`src/rtl/product_display_ctrl_pkg.sv`:
```
// Shared constants for the product display controller: segment codes, FSM states, defaults.
// Segment codes are active-low, bit order {g,f,e,d,c,b,a}.
package product_display_ctrl_pkg;

    localparam int WIDTH_DEF = 16;
    localparam int NDIG_DEF  = 5;

    localparam logic [6:0] SEG_BLANK = 7'b1111111;
    localparam logic [6:0] SEG_MINUS = 7'b0111111;

    // Entry i holds the code for digit i
    localparam logic [9:0][6:0] SEG_CODE = {
        7'b0010000,  // 9
        7'b0000000,  // 8
        7'b1111000,  // 7
        7'b0000010,  // 6
        7'b0010010,  // 5
        7'b0011001,  // 4
        7'b0110000,  // 3
        7'b0100100,  // 2
        7'b1111001,  // 1
        7'b1000000   // 0
    };

    typedef enum logic [1:0] {
        ST_IDLE   = 2'd0,
        ST_CONV   = 2'd1,
        ST_COMMIT = 2'd2
    } state_t;

endpackage

```
`src/rtl/product_display_ctrl_bcd_seg_decode.sv`:
```
// BCD digit to active-low seven-segment code.
// Latency: combinational. Backpressure: none.
// Non-BCD inputs (10..15) blank the digit.
module bcd_seg_decode
    import product_display_ctrl_pkg::*;
(
    input  logic [3:0] bcd,
    output logic [6:0] seg
);

    always_comb begin
        seg = SEG_BLANK;
        if (bcd <= 4'd9) begin
            seg = SEG_CODE[bcd];
        end
    end

endmodule

```
`src/rtl/product_display_ctrl.sv`:
```
// Signed product -> sign + NDIG BCD digits (double-dabble) -> scrollable 3-digit window on 7-seg.
// Latency: done and new segments appear WIDTH+1 edges after the accept edge.
// Backpressure: prod_ready low while converting; prod_valid is ignored then, not queued.
module product_display_ctrl
    import product_display_ctrl_pkg::*;
#(
    parameter int WIDTH = WIDTH_DEF,
    parameter int NDIG  = NDIG_DEF
) (
    input  logic             clk,
    input  logic             rst,
    input  logic [WIDTH-1:0] prod,
    input  logic             prod_valid,
    output logic             prod_ready,
    input  logic             btn_left,
    input  logic             btn_right,
    output logic             busy,
    output logic             done,
    output logic [6:0]       seg0,
    output logic [6:0]       seg1,
    output logic [6:0]       seg2,
    output logic [6:0]       seg3
);

    localparam int BW   = 4 * NDIG;
    localparam int CW   = $clog2(WIDTH + 1);
    localparam int WW   = $clog2(NDIG - 2);
    localparam int IW   = $clog2(NDIG);
    localparam int WMAX = NDIG - 3;

    state_t                 state_q, state_d;
    logic [CW-1:0]          cnt_q, cnt_d;
    logic [WIDTH-1:0]       mag_q, mag_d;
    logic [BW-1:0]          bcd_q, bcd_d;
    logic [BW-1:0]          bcd_adj;
    logic                   sign_cap_q, sign_cap_d;
    logic [NDIG-1:0][3:0]   dig_q, dig_d;
    logic                   sign_q, sign_d;
    logic [WW-1:0]          win_q, win_d;
    logic                   done_q, done_d;
    logic [6:0]             seg0_q, seg1_q, seg2_q, seg3_q;
    logic [6:0]             seg0_d, seg1_d, seg2_d, seg3_d;
    logic [IW-1:0]          idx0, idx1, idx2;

    always_comb begin
        state_d    = state_q;
        cnt_d      = cnt_q;
        mag_d      = mag_q;
        bcd_d      = bcd_q;
        sign_cap_d = sign_cap_q;
        dig_d      = dig_q;
        sign_d     = sign_q;
        win_d      = win_q;
        done_d     = 1'b0;

        for (int i = 0; i < NDIG; i++) begin
            bcd_adj[4*i +: 4] = (bcd_q[4*i +: 4] >= 4'd5) ? bcd_q[4*i +: 4] + 4'd3
                                                          : bcd_q[4*i +: 4];
        end

        // Simultaneous left+right presses cancel out
        if (btn_left && !btn_right && win_q != WW'(WMAX)) begin
            win_d = win_q + 1'b1;
        end else if (btn_right && !btn_left && win_q != '0) begin
            win_d = win_q - 1'b1;
        end

        case (state_q)
            ST_IDLE: begin
                if (prod_valid) begin
                    sign_cap_d = prod[WIDTH-1];
                    mag_d      = prod[WIDTH-1] ? (~prod + 1'b1) : prod;
                    bcd_d      = '0;
                    cnt_d      = CW'(WIDTH);
                    state_d    = ST_CONV;
                end
            end
            ST_CONV: begin
                bcd_d = {bcd_adj[BW-2:0], mag_q[WIDTH-1]};
                mag_d = {mag_q[WIDTH-2:0], 1'b0};
                cnt_d = cnt_q - 1'b1;
                if (cnt_q == CW'(1)) begin
                    state_d = ST_COMMIT;
                end
            end
            ST_COMMIT: begin
                dig_d   = bcd_q;
                sign_d  = sign_cap_q;
                win_d   = '0;
                done_d  = 1'b1;
                state_d = ST_IDLE;
            end
            default: state_d = ST_IDLE;
        endcase
    end

    // Segments decode the next-state digits so they land together with the register update
    assign idx0 = IW'(win_d);
    assign idx1 = idx0 + IW'(1);
    assign idx2 = idx0 + IW'(2);

    bcd_seg_decode u_dec0 (.bcd(dig_d[idx0]), .seg(seg0_d));
    bcd_seg_decode u_dec1 (.bcd(dig_d[idx1]), .seg(seg1_d));
    bcd_seg_decode u_dec2 (.bcd(dig_d[idx2]), .seg(seg2_d));

    assign seg3_d = sign_d ? SEG_MINUS : SEG_BLANK;

    always_ff @(posedge clk) begin
        if (!rst) begin
            state_q    <= ST_IDLE;
            cnt_q      <= '0;
            mag_q      <= '0;
            bcd_q      <= '0;
            sign_cap_q <= 1'b0;
            dig_q      <= '0;
            sign_q     <= 1'b0;
            win_q      <= '0;
            done_q     <= 1'b0;
            seg0_q     <= SEG_CODE[0];
            seg1_q     <= SEG_CODE[0];
            seg2_q     <= SEG_CODE[0];
            seg3_q     <= SEG_BLANK;
        end else begin
            state_q    <= state_d;
            cnt_q      <= cnt_d;
            mag_q      <= mag_d;
            bcd_q      <= bcd_d;
            sign_cap_q <= sign_cap_d;
            dig_q      <= dig_d;
            sign_q     <= sign_d;
            win_q      <= win_d;
            done_q     <= done_d;
            seg0_q     <= seg0_d;
            seg1_q     <= seg1_d;
            seg2_q     <= seg2_d;
            seg3_q     <= seg3_d;
        end
    end

    assign prod_ready = (state_q == ST_IDLE);
    assign busy       = !prod_ready;
    assign done       = done_q;
    assign seg0       = seg0_q;
    assign seg1       = seg1_q;
    assign seg2       = seg2_q;
    assign seg3       = seg3_q;

endmodule

```
`config.mk`:
```
export PLATFORM = asap7
export DESIGN_NAME = product_display_ctrl
export DESIGN_NICKNAME = d
export VERILOG_FILES = /design/src/rtl/product_display_ctrl_pkg.sv /design/src/rtl/product_display_ctrl_bcd_seg_decode.sv /design/src/rtl/product_display_ctrl.sv
export SDC_FILE = /design/constraint.sdc
export NUM_CORES = 1
export LEC_CHECK = 0
export BUFFER_PORTS_ARGS = -buffer_cell BUFx2_ASAP7_75t_R
export CORE_UTILIZATION = 55
export CORNER = WC
export DETAILED_ROUTE_END_ITERATION = 10
export PLACE_DENSITY = 0.76
export SYNTH_ARGS = -nofsm -noshare
export SYNTH_HDL_FRONTEND = slang
export SYNTH_SLANG_ARGS = --single-unit
```
`constraint.sdc`:
```
# times in ps, capacitances in fF
create_clock -name clk -period 1189 [get_ports clk]
set_input_delay 59.45 -clock clk [delete_from_list [all_inputs] [get_ports clk]]
set_output_delay 59.45 -clock clk [all_outputs]
set_load 1 [all_outputs]
```
==> flow_results.xml <==
<?xml version="1.0" encoding="UTF-8"?>
<metrics>
  <group name="grt">
    <metric name="maximum_number_of_pins_on_one_net_before_global_route_repair" unit="">39</metric>
    <metric name="first_global_vias" unit="">4841</metric>
    <metric name="grt_first_pass_wirelength" unit="mm">2.19</metric>
    <metric name="grt_overflow_total" unit="">0</metric>
    <metric name="gr-usage-all-layers" unit="%">8.61</metric>
  </group>
  <group name="detailed_routing">
    <metric name="vias" unit="">5363</metric>
    <metric name="dr_wl_m4" unit="um">98</metric>
    <metric name="finalWirelength" unit="mm">1.34</metric>
    <metric name="drc" unit="">0</metric>
    <metric name="m2Wirelength" unit="um">510</metric>
    <metric name="wl_per_cell" unit="um">1.87</metric>
    <metric name="route.m3.wl" unit="um">697</metric>
    <metric name="drtIter0Drc" unit="">156</metric>
    <metric name="route.top_layer_used" unit="">M5</metric>
    <metric name="first_pass_iters" unit="">4</metric>
    <metric name="antenna_violating_nets_post_route" unit="">0</metric>
    <metric name="viasPerCell" unit="">7.48</metric>
  </group>
  <group name="critical_path">
    <metric name="critical_path_arrival" unit="ps">854</metric>
    <metric name="critPathRequiredTime" unit="ps">1279</metric>
    <metric name="maximum_fanout_count_along_the_critical_path" unit="">38</metric>
    <metric name="setup.reg_to_reg.worst_slack" unit="ps">425</metric>
    <metric name="critical_path.endpoint_type" unit="">flop</metric>
    <metric name="critical_path.most_common_cell" unit="">OA21x2</metric>
    <metric name="worst-setup-path-type" unit="">reg -&gt; reg</metric>
    <metric name="crit_chain" unit="">INVx1 &gt; NAND2x1 &gt; BUFx2 &gt; AOI21x1 &gt; OA21x2 &gt; OA21x2 &gt; OR4x1 &gt; AND2x2 &gt; OR4x2</metric>
    <metric name="crit_slowest_cell" unit="">DFFHQNx1</metric>
    <metric name="max_stage_delay" unit="ps">140</metric>
    <metric name="setup.worst_path.start_class" unit="">flop</metric>
  </group>
  <group name="sta">
    <metric name="final_min_period_over_clock_period" unit="%">64.3</metric>
    <metric name="finalSetupTns" unit="ps">0</metric>
    <metric name="grt_setup_unrepaired" unit="">false</metric>
    <metric name="min_period" unit="ps">764</metric>
    <metric name="final-hold-violation-count" unit="">0</metric>
    <metric name="fin_worst_skew" unit="ps">7.22</metric>
    <metric name="tightest_slew" unit="ps">240</metric>
    <metric name="timing_max_transition_violations_final" unit="">0</metric>
    <metric name="slew-limit-headroom" unit="%">25.0</metric>
    <metric name="total_setup_violations_reported_at_the_end_of_the_flow" unit="">0</metric>
    <metric name="achievable-frequency" unit="MHz">1310</metric>
  </group>
  <group name="clock_network">
    <metric name="number_of_buffers_created_by_cts" unit="">9</metric>
    <metric name="post_cts_resized" unit="">0</metric>
    <metric name="cts_hold_repair.buffers" unit="">0</metric>
    <metric name="clock_latency" unit="ps">96</metric>
    <metric name="cts-htree-levels" unit="">3</metric>
    <metric name="cts.sink_count" unit="">90</metric>
    <metric name="clockBufferDepth" unit="">2</metric>
    <metric name="clock_transition_at_the_register_clock_pins_on_the_worst_setup_and_hold_paths_after_cts" unit="ps">39</metric>
    <metric name="cts_tree" unit="">built</metric>
    <metric name="postCtsSetupBuffers" unit="">0</metric>
    <metric name="library_cell_used_as_clock_root_buffer" unit="">BUFx4</metric>
  </group>
  <group name="placed_design">
    <metric name="gp_congestion" unit="">0.534</metric>
    <metric name="hpwlAfterDp" unit="um">971</metric>
    <metric name="numPortBuffers" unit="">45</metric>
  </group>
  <group name="cells_and_area">
    <metric name="final_layout_size_suffix_gt1_share" unit="%">37.1</metric>
    <metric name="final_net_count" unit="">648</metric>
    <metric name="flow.area_growth_from_synthesis" unit="%">4.16</metric>
    <metric name="post_route_utilization" unit="%">58.7</metric>
    <metric name="antenna_cells_inserted" unit="">0</metric>
  </group>
  <group name="floorplanning">
    <metric name="design.core.area" unit="um2">137</metric>
    <metric name="horizontal_extent_of_the_die" unit="um">13.8</metric>
    <metric name="fp.dieArea" unit="um2">191</metric>
    <metric name="initial_core_util" unit="%">56.4</metric>
    <metric name="fp.dieH" unit="um">13.8</metric>
    <metric name="io_pins" unit="">52</metric>
    <metric name="std_cell_rows" unit="">43</metric>
  </group>
  <group name="yosys">
    <metric name="yosys_register_bits" unit="">90</metric>
    <metric name="synthesis.instances" unit="">626</metric>
    <metric name="syn_area_per_cell" unit="um2">0.123</metric>
    <metric name="ys_warn_count" unit="">1</metric>
    <metric name="syn-cell-area" unit="um2">77.1</metric>
    <metric name="ys_types" unit="">36</metric>
    <metric name="seq_area_frac_synth" unit="%">34.1</metric>
  </group>
  <group name="pwr">
    <metric name="power_report.internal_total" unit="uW">118</metric>
    <metric name="power.combinational.fraction" unit="%">23.9</metric>
    <metric name="p_per_area" unit="mW/mm2">2040</metric>
    <metric name="sequentialPowerShare" unit="%">49.1</metric>
    <metric name="switching_share" unit="%">27.2</metric>
    <metric name="clockPowerShare" unit="%">27.0</metric>
    <metric name="worst_ir_drop_vdd" unit="uV">720</metric>
    <metric name="power_leakage" unit="nW">1030</metric>
    <metric name="p_sw" unit="uW">44.6</metric>
  </group>
  <group name="outcome">
    <metric name="result_of_the_run" unit="">complete, no violations</metric>
  </group>
  <group name="flow_run">
    <metric name="maxCapViolCount" unit="">0</metric>
  </group>
  <group name="hold_path">
    <metric name="hold_path.class" unit="">in -&gt; reg</metric>
  </group>
</metrics>
==> worst max-delay path, delay by kind of cell (launching register included) <==
| family | cells | cell delay, ps |
|---|---|---|
| compound gates | 3 | 137 |
| flops | 1 | 140 |
| simple gates | 4 | 231 |
| buf+inv | 2 | 238 |
==> metrics by stage <==
| stage | power [mW] | cells | area (um2) | worst slack, ps | hold WS (ps) |
|---|---|---|---|---|---|
| floorplan | 0.118 | 631 | 77.3 | 638 | 72.8 |
| global placement | 0.122 | 702 | 78.4 | 454 | 74.6 |
| detailed placement | 0.123 | 702 | 78.4 | 442 | 76.2 |
| CTS | 0.165 | 717 | 80.3 | 435 | 5.70 |
| global route | 0.169 | 717 | 80.3 | 401 | 1.45 |
| finish | 0.164 | 717 | 80.3 | 425 | 7.73 |
==> cells by family (layout without fill, tap and decap cells) <==
family | Yosys count | in the layout | share of synthesized area [%]
buf+inv | 127 | 127 | 9.99
simple gates | 201 | 201 | 23.7
xor+xnor | 19 | 19 | 3.95
flops | 90 | 90 | 34.1
compound gates | 188 | 188 | 28.2
other cells | 1 | 6 | 0.0568
==> per-layer routing <==
layer	vias up	track usage, %
M1	2150	-
M2	2914	18.1
M3	262	18.5
M4	37	2.66
M5	0	2.45
M6	0	0
M7	-	0
==> area by class of cell <==
| cell class | instances | area (um2) |
|---|---|---|
| inverters | 63 | 2.77 |
| tie cells | 6 | 0.262 |
| clock buffers | 15 | 1.84 |
| well taps | 86 | 2.51 |
| repair buffers | 49 | 3.57 |
| multi-input cells | 408 | 43.1 |
| flip-flops and latches | 90 | 26.2 |
| fillers | 726 | 56.4 |
==> placed cells by master (no fill, tap or decap), types with 2 or more instances in the layout <==
cell / Yosys / final
BUFx10: 0 / 3
AOI21x1: 13 / 13
OA31x2: 4 / 4
AND4x1: 6 / 6
AND3x1: 49 / 49
DFFHQNx1: 90 / 90
NOR2x1: 25 / 25
AOI221x1: 2 / 2
AO221x1: 14 / 14
OAI22x1: 4 / 4
BUFx2: 62 / 50
NOR3x1: 5 / 5
AO21x1: 25 / 25
BUFx4: 0 / 9
XNOR2x2: 19 / 19
OA21x2: 69 / 69
OR4x1: 5 / 5
BUFx4f: 0 / 2
AO32x1: 13 / 13
AND2x2: 47 / 47
TIEHIx1: 1 / 6
OA211x2: 22 / 22
OAI21x1: 11 / 11
AO22x1: 3 / 3
AOI211x1: 5 / 5
AOI22x1: 2 / 2
INVx1: 62 / 62
NAND2x1: 27 / 27
OR3x1: 28 / 28
OR2x2: 4 / 4
==> worst paths after layout <==
| path | cells past startpoint | end | startpoint |
|---|---|---|---|
| max | 9 | seg2[6] | state_q[1] |
| min | 2 | state_q[0] | prod_valid |
| max reg2reg | 9 | seg2[6] | state_q[1] |
| min reg2reg | 1 | mag_q[14] | mag_q[14] |
==> flip-flops by register name, indices dropped and copies added (netlist names) <==
name        flops
state_q         2
seg1            7
mag_q          16
seg3            1
dig_q          20
seg0            7
seg2            7
bcd_q          20
done            1
sign_cap_q      1
sign_q          1
win_q           2
cnt_q           5
==> power groups by stage <==
stage / Sequential [mW] / Combinational, mW / Clock, mW
after floorplan: 0.0825 / 0.0354 / 0
after global placement: 0.0834 / 0.0385 / 0
after detailed placement: 0.0835 / 0.0390 / 0
after CTS: 0.0805 / 0.0392 / 0.0449
after global routing: 0.0808 / 0.0412 / 0.0473
final: 0.0805 / 0.0392 / 0.0444
==> cell usage after synthesis, drive strengths merged <==
cell,instances,area [um2]
DFFHQN,90,26.2
OA21,69,7.04
BUF,64,4.93
INV,63,2.77
AND3,49,4.29
AND2,47,4.11
OR3,29,2.55
NAND2,27,2.36
AO21,25,2.19
NOR2,25,2.19
OA211,22,2.57
XNOR2,19,3.05
AO221,15,2.20
AO32,13,1.52
AOI21,13,1.52
OAI21,11,1.28
AND4,6,0.612
OR4,6,0.627
AOI211,5,0.875
NOR3,5,0.802
OA31,4,0.875
OAI22,4,0.583
OR2,4,0.350
AO22,3,0.394
AOI221,2,0.408
AOI22,2,0.292
OR5,2,0.248
NAND3,1,0.160
TIEHI,1,0.0437
Power figures use the tool's default switching activity.
